### src/rtl/dcmi_capture.sv
// DCMI receive front-end: samples camera sync/data, decodes external or embedded
// framing, packs pixels into 32-bit words and manages snapshot/continuous capture.
module dcmi_capture #(
    parameter int DW     = 14,
    parameter int FCNT_W = 8
) (
    input  logic              clk,
    input  logic              rstn,
    input  logic              capture_en,
    input  logic              snapshot_mode,
    input  logic              embd_sync_en,
    input  logic              vsync_pol,
    input  logic              hsync_pol,
    input  logic [1:0]        data_bus_width,
    input  logic [7:0]        fsc,
    input  logic [7:0]        fec,
    input  logic [7:0]        lsc,
    input  logic [7:0]        lec,
    input  logic [7:0]        fsu,
    input  logic [7:0]        feu,
    input  logic [7:0]        lsu,
    input  logic [7:0]        leu,
    input  logic              vsync,
    input  logic              hsync,
    input  logic [DW-1:0]     data,
    output logic              out_valid,
    output logic [31:0]       out_data,
    output logic              out_last,
    output logic              frame_start,
    output logic              frame_end,
    output logic              line_end,
    output logic              sync_err,
    output logic              capture_en_clr,
    output logic [FCNT_W-1:0] frame_cnt
);
    typedef enum logic [1:0] {IDLE, WAIT_FS, FRAME} state_t;

    state_t        state_q;
    logic          vs_q, hs_q, vs_prev_q, hs_prev_q;
    logic [DW-1:0] dat_q;
    logic [1:0]    cpos_q, cpos_d;
    logic          cerr_q, cerr_d;
    logic          inline_q, inline_d;
    logic [31:0]   wbuf_q, wbuf_d;
    logic [2:0]    cnt_q, cnt_d;
    logic          ov_d, ol_d;
    logic [31:0]   od_d;

    logic          vact, hact, vact_p, hact_p, is_ff, code_xy, code_ok;
    logic          hit_fs, hit_fe, hit_ls, hit_le;
    logic          fs_ev, fe_ev, le_ev, pix_raw, pix, fe_now, in_frame, full;
    logic [7:0]    byte_s;
    logic [15:0]   px16;
    logic [2:0]    slot;

    function automatic logic [15:0] px_mask(input logic [15:0] d, input logic [1:0] w);
        case (w)
            2'd0:    return {8'd0, d[7:0]};
            2'd1:    return {6'd0, d[9:0]};
            2'd2:    return {4'd0, d[11:0]};
            default: return {2'd0, d[13:0]};
        endcase
    endfunction

    function automatic logic [31:0] pack_px(input logic [31:0] w, input logic [2:0] idx,
                                            input logic [15:0] px, input logic b8);
        logic [31:0] r;
        r = w;
        if (b8) begin
            case (idx[1:0])
                2'd0:    r[7:0]   = px[7:0];
                2'd1:    r[15:8]  = px[7:0];
                2'd2:    r[23:16] = px[7:0];
                default: r[31:24] = px[7:0];
            endcase
        end else if (idx[0]) begin
            r[31:16] = px;
        end else begin
            r[15:0] = px;
        end
        return r;
    endfunction

    function automatic logic code_hit(input logic [7:0] xy, input logic [7:0] code,
                                      input logic [7:0] mask);
        return (xy & mask) == (code & mask);
    endfunction

    always_comb begin
        vact   = (vs_q == vsync_pol);
        hact   = (hs_q == hsync_pol);
        vact_p = (vs_prev_q == vsync_pol);
        hact_p = (hs_prev_q == hsync_pol);
        byte_s = dat_q[7:0];
        is_ff  = (byte_s == 8'hFF);
        // cpos counts the bytes after an 0xFF marker; position 3 holds the XY code
        code_xy = embd_sync_en && (cpos_q == 2'd3);
        code_ok = code_xy && !cerr_q;
        hit_fs  = code_ok && code_hit(byte_s, fsc, fsu);
        hit_fe  = code_ok && !hit_fs && code_hit(byte_s, fec, feu);
        hit_ls  = code_ok && !hit_fs && !hit_fe && code_hit(byte_s, lsc, lsu);
        hit_le  = code_ok && !hit_fs && !hit_fe && !hit_ls && code_hit(byte_s, lec, leu);

        cpos_d = 2'd0;
        cerr_d = cerr_q;
        if (embd_sync_en) begin
            case (cpos_q)
                2'd0: cpos_d = is_ff ? 2'd1 : 2'd0;
                2'd1: begin cpos_d = 2'd2; cerr_d = (byte_s != 8'h00); end
                2'd2: begin cpos_d = 2'd3; cerr_d = cerr_q | (byte_s != 8'h00); end
                default: cpos_d = 2'd0;
            endcase
        end

        if (embd_sync_en) begin
            fs_ev   = hit_fs;
            fe_ev   = hit_fe;
            le_ev   = hit_le;
            pix_raw = inline_q && (cpos_q == 2'd0) && !is_ff;
        end else begin
            fs_ev   = vact && !vact_p;
            fe_ev   = !vact && vact_p;
            le_ev   = !hact && hact_p;
            pix_raw = vact && hact;
        end

        inline_d = inline_q;
        if (!embd_sync_en || !capture_en) inline_d = 1'b0;
        else if (hit_fs || hit_ls)        inline_d = 1'b1;
        else if (hit_le || hit_fe)        inline_d = 1'b0;

        in_frame = (state_q == FRAME);
        fe_now   = capture_en && in_frame && fe_ev;
        pix      = capture_en && pix_raw && !fe_now &&
                   (in_frame || ((state_q == WAIT_FS) && fs_ev));
    end

    // A completed word is held until the next pixel or frame end, so the
    // final word of a frame can be tagged with out_last.
    always_comb begin
        full   = (data_bus_width == 2'd0) ? (cnt_q == 3'd4) : (cnt_q == 3'd2);
        px16   = px_mask(16'(dat_q), data_bus_width);
        slot   = full ? 3'd0 : cnt_q;
        wbuf_d = wbuf_q;
        cnt_d  = cnt_q;
        ov_d   = 1'b0;
        od_d   = out_data;
        ol_d   = 1'b0;
        if (!capture_en) begin
            wbuf_d = 32'd0;
            cnt_d  = 3'd0;
        end else if (fe_now) begin
            if (cnt_q != 3'd0) begin
                ov_d = 1'b1;
                ol_d = 1'b1;
                od_d = wbuf_q;
            end
            wbuf_d = 32'd0;
            cnt_d  = 3'd0;
        end else if (pix) begin
            if (full) begin
                ov_d = 1'b1;
                od_d = wbuf_q;
            end
            wbuf_d = pack_px(full ? 32'd0 : wbuf_q, slot, px16, data_bus_width == 2'd0);
            cnt_d  = slot + 3'd1;
        end
    end

    always_ff @(posedge clk or negedge rstn) begin
        if (!rstn) begin
            state_q        <= IDLE;
            vs_q           <= 1'b0;
            hs_q           <= 1'b0;
            vs_prev_q      <= 1'b0;
            hs_prev_q      <= 1'b0;
            dat_q          <= '0;
            cpos_q         <= 2'd0;
            cerr_q         <= 1'b0;
            inline_q       <= 1'b0;
            wbuf_q         <= 32'd0;
            cnt_q          <= 3'd0;
            out_valid      <= 1'b0;
            out_data       <= 32'd0;
            out_last       <= 1'b0;
            frame_start    <= 1'b0;
            frame_end      <= 1'b0;
            line_end       <= 1'b0;
            sync_err       <= 1'b0;
            capture_en_clr <= 1'b0;
            frame_cnt      <= '0;
        end else begin
            vs_q           <= vsync;
            hs_q           <= hsync;
            dat_q          <= data;
            vs_prev_q      <= vs_q;
            hs_prev_q      <= hs_q;
            cpos_q         <= cpos_d;
            cerr_q         <= cerr_d;
            inline_q       <= inline_d;
            wbuf_q         <= wbuf_d;
            cnt_q          <= cnt_d;
            out_valid      <= ov_d;
            out_data       <= od_d;
            out_last       <= ol_d;
            frame_start    <= 1'b0;
            frame_end      <= 1'b0;
            line_end       <= 1'b0;
            capture_en_clr <= 1'b0;
            sync_err       <= capture_en && code_xy && cerr_q;
            if (!capture_en) begin
                state_q <= IDLE;
            end else begin
                case (state_q)
                    IDLE: state_q <= WAIT_FS;
                    WAIT_FS: begin
                        if (fs_ev) begin
                            state_q     <= FRAME;
                            frame_start <= 1'b1;
                        end
                    end
                    FRAME: begin
                        line_end <= le_ev;
                        if (fe_ev) begin
                            frame_end <= 1'b1;
                            frame_cnt <= frame_cnt + 1'b1;
                            if (snapshot_mode) begin
                                state_q        <= IDLE;
                                capture_en_clr <= 1'b1;
                            end else begin
                                state_q <= WAIT_FS;
                            end
                        end
                    end
                    default: state_q <= IDLE;
                endcase
            end
        end
    end
endmodule

### config.mk
export PLATFORM = asap7
export DESIGN_NAME = dcmi_capture
export DESIGN_NICKNAME = d
export VERILOG_FILES = /design/src/rtl/dcmi_capture.sv
export SDC_FILE = /design/constraint.sdc
export NUM_CORES = 1
export LEC_CHECK = 0
export BUFFER_PORTS_ARGS = -buffer_cell BUFx2_ASAP7_75t_R
export CORE_ASPECT_RATIO = 0.8
export CORE_UTILIZATION = 30
export CORNER = WC
export DETAILED_ROUTE_END_ITERATION = 12
export GPL_TIMING_DRIVEN = 0
export HOLD_SLACK_MARGIN = 10.0
export PLACE_DENSITY_LB_ADDON = 0.2
export SETUP_SLACK_MARGIN = 20.0
export SYNTH_ARGS = -nofsm -noshare
export SYNTH_HDL_FRONTEND = slang
export SYNTH_SLANG_ARGS = --single-unit
### constraint.sdc
# times in ps, capacitances in fF
create_clock -name clk -period 450 [get_ports clk]
set_input_delay 22.5 -clock clk [delete_from_list [all_inputs] [get_ports clk]]
set_output_delay 22.5 -clock clk [all_outputs]
set_load 2 [all_outputs]
# Word-level counts from Yosys, hierarchy flattened
# Index checks and enable logic that the tools add are counted.
[totals]
ff_bits = 106
latch_bits = 0
ram_bits = 0
romBits = 0
output_inout_bits = 47
wordCells = 164
mem_count = 0
[classes]
n_addsub = 2
multipliers = 0
div = 0
order_cmp = 0
eq_ne = 24
shift = 0
muxes = 56
bitwise_logic = 9
n_reduce_logical = 53
[op_table]
columns = ["operator", "count"]
rows = [
  ["32-bit 2-to-1 mux", 9],
  ["8-bit bitwise AND", 8],
  ["14-bit one-hot mux with 3 select lines", 1],
  ["8-bit equality test", 4],
  ["16-bit 2-to-1 mux", 2],
  ["8-bit 2-to-1 mux", 4],
  ["1-bit 2-to-1 mux", 29],
  ["1-bit logical AND", 23],
  ["3-bit 2-to-1 mux", 4],
  ["2-bit one-hot mux with 3 select lines", 2],
  ["1-bit zero test", 11],
  ["2-bit equality test (second input constant)", 5],
  ["8-bit by 1-bit adder with 8-bit output (second input constant)", 1],
  ["2-bit by 1-bit equality test with 1-bit output (second input constant)", 4],
  ["8-bit equality test (second input constant)", 1],
  ["2-bit zero test", 4],
  ["2-bit 2-to-1 mux", 4],
  ["8-bit nonzero test", 1],
  ["3-bit inequality test (second input constant)", 2],
  ["2-bit nonzero test", 3],
  ["3-bit nonzero test", 2],
  ["1-bit equality test", 4],
  ["1-bit logical OR", 4],
  ["2-bit AND reduction", 2],
  ["other kinds (10)", 10],
]

# Depth between registers and ports, before layout
# Gate-level depths: netlist of run 1.
[logic_depth]
word_depth = 17
mapped_depth = 8
ltp_nobuf = 6

# Worst setup path after synthesis of run 1
# Ideal clock, no wire load.
[synth_path]
path_type = "register to register"
start = "reg dat_q[7]"
end = "reg wbuf_q[31]"
setup_time_ps = 39.1
t_arrival_ps = 456.3
required_ps = 410.9
path_slack_ps = -45.4
stages_incl_launch_ff = 9
period_less_slack_ps = 495.4
path_cell_list = "DFFASRHQNx1 BUFx6f XNOR2x1 AO22x1 OR4x1 AO32x1 AO211x2 BUFx3 OAI21x1"
[synth_between]
elab_chain_len = 12
elab_cells_between_ends = 28
classes_between = "eq/ne: 4; mux: 9; bitwise: 2; reduce/logical: 13"
[synth_lines]
columns = ["element", "line", "rtl"]
rows = [
  ["start, declared", "40", "logic [DW-1:0] dat_q;"],
  ["start signal, assigned", "195", "dat_q <= data;"],
  ["8-bit bitwise AND", "86", "return (xy & mask) == (code & mask);"],
  ["8-bit equality test", "86", ""],
  ["1-bit logical AND", "99", "hit_fs = code_ok && code_hit(byte_s, fsc, fsu);"],
  ["1-bit zero test", "100", "hit_fe = code_ok && !hit_fs && code_hit(byte_s, fec, feu);"],
  ["1-bit logical AND (2 in series)", "100", ""],
  ["1-bit 2-to-1 mux", "115", "if (embd_sync_en) begin"],
  ["1-bit logical AND", "133", "fe_now = capture_en && in_frame && fe_ev;"],
  ["1-bit zero test", "134", "pix = capture_en && pix_raw && !fe_now &&"],
  ["1-bit logical AND (2 in series)", "134", ""],
  ["3-bit by 1-bit inequality test with 1-bit output (no line)", "n/a", ""],
  ["end signal, assigned", "201", "wbuf_q <= wbuf_d;"],
  ["end, declared", "44", "logic [31:0] wbuf_q, wbuf_d;"],
]
# Parallel ways exist; a longest one is shown, timed or not. The select of a mux whose other input is x is not followed.
# A chain may end at the register's enable or synchronous reset.

# Worst setup path in the final report of run 1
[layout_path]
start = "reg dat_q[5]"
end = "reg wbuf_q[10]"
# Same word-level chain as after synthesis.

==> run summary, run 1 <==
The number of remaining DRC errors is 0. The overall routing resource usage is 7.70%. Power spread over the standard cell area amounts to 2950 nW/um2. The buffer depth of the longest clock path is 2. In this run the worst path has a maximum fanout of 10.

The number of diodes added for antenna fixing came out at 0. The total CTS buffers is 9. Detailed routing placed a total of 1050 um of wire on M3. The number of buffers added on ports is 135. The chip height is 17.4 um.

At the pin with the least slew margin, the transition time is 117 ps. The floorplan has 56 rows. The number of global-route vias before repair is 6,370. The cell family contributing the most delay on the critical path is compound AO/OA/AOI/OAI gates.

The leftover overflow at the end of global routing is 0. The biggest area contributor in the post-synthesis netlist is DFFASRHQNx1. At the worst endpoint, the required time is 517 ps. The initial DRC count came out at roughly 220.

The max-slew violation total from the final report came out at 0. The highest metal layer carrying signal wires in the routed design is M5. Hold is met by approximately 18 ps. The register clock-pin slew on the reported worst setup and hold paths came out at 48 ps. The number of setup violations in the final report is 82. The instance area after placement came out at 107 um2.

In this run the number of H-tree levels came out at 3. The run finished, with violations left. The total of fill cells in the finished design is between 1,500 and 2,000.

The synthesized netlist occupies a cell area of 88.4 um2. The clock tree from TritonCTS is built. Tracing the worst setup path back leads to its startpoint at dat_q[5]. The share of synthesized area in the top cell type comes to 45.4%. After synthesis the netlist holds a flip-flop and latch count of 106.

The highest cell delay on the worst timing path came out at 97 ps. Once detail routing completed, the nets flagged for antenna violations numbered 0. The sum of net half-perimeters after detailed placement is 1640 um.

After floorplanning, the core was sized to cover between 200 and 300 um2. The maximum frequency from static timing analysis came out at approximately 1900 MHz. The shortest period the worst path allows came out at 522 ps. STA classifies the critical path endpoint as a flop. The worst clock skew came out at 9.98 ps. The headroom to the max-slew limit came out at 63.5%. 136 I/O pins were placed. For this design the static power due to leakage is 1450 nW. The number of nets in the finished design came out at 1,066. In the final layout, the share of cells above drive strength 1 is a little under half. The critical path goes through BUFx3 > XNOR2x2 > AO22x2 > OR4x1 > AO32x2 > AO211x2 > BUFx6f > OAI22x1. Once layout is complete, the utilization of the core stands at between 40% and 50%. The routability-driven placement congestion ratio came out at 0.544.

After synthesis, the share of flip-flops with an asynchronous set or reset is 100%. The growth of design area from synthesis to finish is 37.9%. The tool flagged a number of max-cap violations equal to 0. The number of vias per cell after detailed routing is 6.59. The worst supply voltage drop on vdd is 1.32 mV. The first global-routing pass estimated roughly 3500 um of wire.

The worst setup margin came out at -72.3 ps. The overall power is 360 uW. The footprint of the multi-input gates is 40.2 um2. For this run, the number of Yosys warnings is 1. The number of hold violations in the final report is 0. The data arrival time of the worst path is roughly 600 ps. The mean instance size in the synthesized netlist came out at 0.151 um2.

Across the whole layout, storage elements account for approximately 40 um2. The count of unique library cells instantiated by Yosys is 35. In the synthesized netlist the dominant register cell turns out to be DFFASRHQNx1. The summed area of non-filler cells in the final layout is 122 um2.

For this design, the sink count on the clock tree is roughly 110. The sum of negative setup slack came out at -5059 ps. The critical path's slowest cell is DFFASRHQNx1. The floorplan step defined a die boundary enclosing 368 um2.

The start point of the worst min-delay path is data[12]. The share of synthesized area occupied by flip-flops and latches is 45.4%. In this run the critical register-to-register path is launched from dat_q[5].

The initial utilization of the core area, before any placement, comes to 30.6%. The wire length on M2 came out at 1030 um. The number of instances in the synthesized netlist came out at 586. The die width came out at 21.2 um. The part of the cycle the worst path needs came out at 116%. The average wire per standard cell is roughly 2.2 um. The insertion delay of the later-clocked pin in the worst-skew pair came out at 103 ps.

The tree is rooted in a BUFx4. Detailed routing placed a total of 244 um of wire on M4. By area the synthesized netlist is led by DFFASRHQNx1 45%, XNOR2x2 6.7%, AO221x1 5.6%, INVx1 5.2%, OA21x2 4.5%.

The final layout contains routed wiring with a total length of 2370 um. The final route contains 7,211 vias. The number of buffers and inverters on the critical path is 2. In the synthesized netlist, the cells that appear most often are 106 x DFFASRHQNx1, 105 x INVx1, 39 x OA21x2. Setup repair after global routing could not meet its margin everywhere.

The tightest min-delay check is of the input port to flop type. STA classifies the critical path startpoint as a flop. The critical path in this run is classified as flop to flop.

Entering global routing, the biggest net connects 40 pins. The number of optimization iterations in the first detailed-route pass came out at 4. The checks that failed: setup timing. The most repeated cell in the gate-level netlist after synthesis is DFFASRHQNx1.
[final timing paths]
path / depth (start not counted) / slack, ps / end
worst min-delay path: 5 / 18 / dat_q[12]
worst min register to register: 1 / 80 / wbuf_q[2]
max in group asynchronous: 7 / 319 / dat_q[4]
worst max register to register: 8 / -72 / wbuf_q[10]
min in group asynchronous: 6 / 32 / out_data[6]
worst max-delay path: 8 / -72 / wbuf_q[10]
[cells in the final DEF (no fill, tap or decap), types with 17 or more instances in the layout]
master / count
BUFx2: 258
DFFASRHQNx1: 106
TIEHIx1: 106
INVx1: 104
OA21x2: 39
XNOR2x2: 37
AO221x1: 34
BUFx6f: 30
AO21x1: 24
OR3x1: 22
NAND2x1: 22
OAI22x1: 21
OAI21x1: 18
BUFx3: 17
[metrics by stage]
stage | setup slack (ps) | cells
after floorplan | -42.7 | 691
after global placement | -110 | 938
after detailed placement | -112 | 940
after CTS | -72.8 | 1083
after global routing | -85.7 | 1094
final | -72.3 | 1094
[power breakdown]
group          internal [mW]  switching (mW)  leakage, nW  total [mW]
clock                 0.0476          0.0734         28.5       0.121
sequential             0.140         0.00398          214       0.145
combinational         0.0502          0.0432         1210      0.0946
[per-layer routing]
metal  up-vias  track usage (%)
M3         401             13.7
M4          62             3.55
M1        2694                -
M6           0                0
M5           0             1.53
M2        4054             19.2
M7           -                0
[cell families (layout without fill, tap and decap cells)]
family	count (synthesis)	count (layout)	share of synthesized area, %
AND/OR/NAND/NOR	100	100	10.3
flip-flops	106	106	45.4
XOR/XNOR	43	43	7.88
buffers and inverters	146	437	9.15
AO/OA/AOI/OAI	190	190	27.2
other	1	106	0.0495
[timing repair]
action | CTS | global route
gates cloned | 2 | 6
endpoints found under the setup margin | 83 | 84
pin swaps | 12 | 19
hold endpoints to repair | 126 | 1
setup buffers | 42 | 9
hold buffers | 83 | 1
[registers in the layout, indices dropped and copies added, names as in the netlist, 2 cells and up]
name       flops
cpos_q         2
wbuf_q        32
state_q        2
frame_cnt      8
out_data      32
cnt_q          3
dat_q         14
[final cells by class]
| type | count | share of cell area (%) |
|---|---|---|
| Clock inverter | 3 | 0.215 |
| Inverter | 105 | 3.79 |
| Buffer | 39 | 3.78 |
| Multi-Input combinational cell | 333 | 33.0 |
| Tap cell | 112 | 2.68 |
| Tie cell | 106 | 3.80 |
| Clock buffer | 13 | 1.18 |
| Sequential cell | 106 | 32.9 |
| Timing Repair Buffer | 277 | 18.6 |
[worst min-delay path: stages]
cell and delay [ps]:
BUFx2 23, BUFx2 27, BUFx2 26, BUFx2 26
BUFx2 26
(Power assumes the default switching activity.)
==> run 2, diff against run 1 <==
- SKIP_LAST_GASP: unset -> 1
==> run 2 against run 1 <==
Effect of this change:
- the flow still finishes with violations (setup timing)
- first-iteration DRC count shrank 3.1%
- cell count barely moved
- non-clock buffer count down 1
- via count is 1.2% lower
- worst hold slack better by 0.18 ps
- die area unchanged
==> run summary, run 2 (same netlist as run 1, synthesis figures left out) <==
The flow ran to the end, but the final reports show violations. The checks that failed: setup timing. The pre-CTS setup slack is -112 ps. The M4 wirelength from detailed routing is 240 um. For this design the static power due to leakage is 1430 nW. The count of vias placed by the detailed router came out at approximately 7,000. The initial DRC count is 217. The final hold slack came out at 18.4 ps. The fraction of final layout cells sized beyond drive strength 1 came out at 47.1%. The library cell used most frequently in the layout, excluding fill and tap cells, is BUFx2. The max-slew violation total from the final report came out at 0. The filler cells instantiated in the layout total 1,546. The part of the cycle the worst path needs is 116%. The number of vias per cell after detailed routing is ~6.5. The pin count of the biggest net entering global routing is 40.

At the pin with the least slew margin, the transition time is 114 ps. The die width came out at 21.2 um. The combined flip-flop and latch cell area is ~40 um2. The count of nets left with antenna violations after detail routing is 0.

The startpoint identified for the worst hold timing path is embd_sync_en. In the layout the commonest cells are 260 x BUFx2, 106 x DFFASRHQNx1, 106 x TIEHIx1. The number of diodes added for antenna fixing came out at 0. The startpoint identified for the worst register-to-register timing path is dat_q[5]. The first global-routing pass estimated 3500 um of wire. The number of optimization iterations in the first detailed-route pass is 4. The register clock-pin slew on the reported worst setup and hold paths is 47 ps. In the final layout, the multi-input gates occupy 40.2 um2. The worst hold path passes through 4 cells. The cell row count is 56.

The worst setup path is captured at a flop. The worst clock skew is around 9.2 ps. The number of top-level pins is between 100 and 150. The largest registers in the layout are out_data (32), wbuf_q (32), dat_q (14). The placed instances occupy a cell area of 107 um2. Setup violations remaining at the end of the flow were counted as just over 80. After global routing the overflow that remains totals 0. The core footprint is roughly 290 um2.

The worst setup margin came out at -73.8 ps. The kind of path behind the tightest hold check is input port to flop. The post-detailed-routing wire length came out at 2360 um. The insertion delay of the later-clocked pin in the worst-skew pair came out at 102 ps. The die area is 368 um2.

The worst-case IR drop observed on VDD is 1.32 mV. Along the worst path, the maximum fanout reaches 10. The chip height is between 15 and 20 um. In this run the worst setup path begins at dat_q[5]. Across the run, the number of max-cap violations was 0. The sum of net half-perimeters after detailed placement is between 1500 and 2000 um. The total CTS buffers is 9. Once layout is done, the placed cells without fillers occupy 122 um2.

The number of clock sinks is between 100 and 150. STA classifies the critical path startpoint as a flop. Compared with the post-synthesis result, the final layout area differs by 37.6%. Dividing the detail-routed wire length by the instance count gives 2.15 um.

The number of buffers added on ports came out at 135. After detailed routing, the number of remaining DRC violations is 0. The wire length on M2 came out at 1030 um. The clock tree from TritonCTS is built.

In this run the tightest slew margin relative to its limit is 64.5%. The initial cell density of the core is 30.6%. The clock passes through at most 2 buffers.

Summed over all nets, wire length on M3 after detailed routing comes to between 1000 and 1500 um. Based on the critical path, the design can be clocked at up to 1910 MHz. The cell count of the worst reg-to-reg path came out at 10. The routability-driven placement congestion ratio came out at 0.544. The number of nets in the finished design came out at 1,065. Setup repair after global routing could not meet its margin everywhere. The data arrival time of the worst path is 596 ps.

The power density over the cells came out at slightly below 3000 nW/um2. The number of hold violations in the final report is 0. The tree is rooted in a BUFx4. The depth of the CTS H-tree came out at 3.

The kind of critical path is flop to flop. The number of global-route vias before repair came to 6,367. The critical path required time came out at 522 ps.

The shortest period the worst path allows is 524 ps. Across every metal layer, demand over resource in global routing totals 7.70%. The worst register-to-register path has a setup slack of -74 ps.
-- run 2: worst paths after layout --
| kind | to |
|---|---|
| max | out_data[24] |
| max in group asynchronous | dat_q[4] |
| max reg2reg | out_data[24] |
| min | cpos_q[0] |
| min in group asynchronous | out_data[6] |
| min reg2reg | wbuf_q[2] |
-- run 2: area by class of cell --
class,count,share of cell area [%]
Buffer,40,3.79
Clock buffer,13,1.19
Tie cell,106,3.81
Tap cell,112,2.68
Clock inverter,3,0.216
Sequential cell,106,33.0
Multi-Input combinational cell,333,33.1
Inverter,105,3.80
Timing Repair Buffer,275,18.4
-- run 2: stage by stage --
step / cells / total power [mW] / util (%) / TNS (ps)
floorplan: 691 / 0.199 / - / -2449
global placement: 938 / 0.224 / 36.8 / -7425
detailed placement: 940 / 0.226 / 37.1 / -7534
CTS: 1083 / 0.363 / 41.5 / -5385
finish: 1093 / 0.362 / 42.1 / -5255
global route: 1093 / 0.377 / 42.1 / -6565
-- run 2: what timing repair did --
| item | in CTS | in global routing |
|---|---|---|
| hold buffers | 83 | 1 |
| setup buffers | 42 | 8 |
| pin swaps | 6 | 8 |
| hold endpoints to repair | 126 | 1 |
| cloned | 2 | 4 |
| setup endpoints to repair | 83 | 84 |
-- run 2: metal layers --
metal | vias up | global-route usage (%) | part of all wire, %
M3 | 381 | 13.7 | 44
M4 | 60 | 3.55 | 10
M7 | - | 0 | 0
M6 | 0 | 0 | 0
M1 | 2692 | - | -
M5 | 0 | 1.53 | 2.0
M2 | 3991 | 19.2 | 44
-- run 2: critical path, stage by stage (launching register included) --
cell and delay [ps]:
DFFASRHQNx1 97, BUFx3 33, BUFx6f 24, XNOR2x2 53
AOI22x1 21, AND4x2 61, OA211x2 61, BUFx6f 37
BUFx6f 29, AO221x1 42, OA21x2 33
-- run 2: report_power, final --
group | internal [mW] | switching (mW)
Sequential | 0.140 | 0.00398
Clock | 0.0476 | 0.0738
Combinational | 0.0510 | 0.0433
Total | 0.239 | 0.121
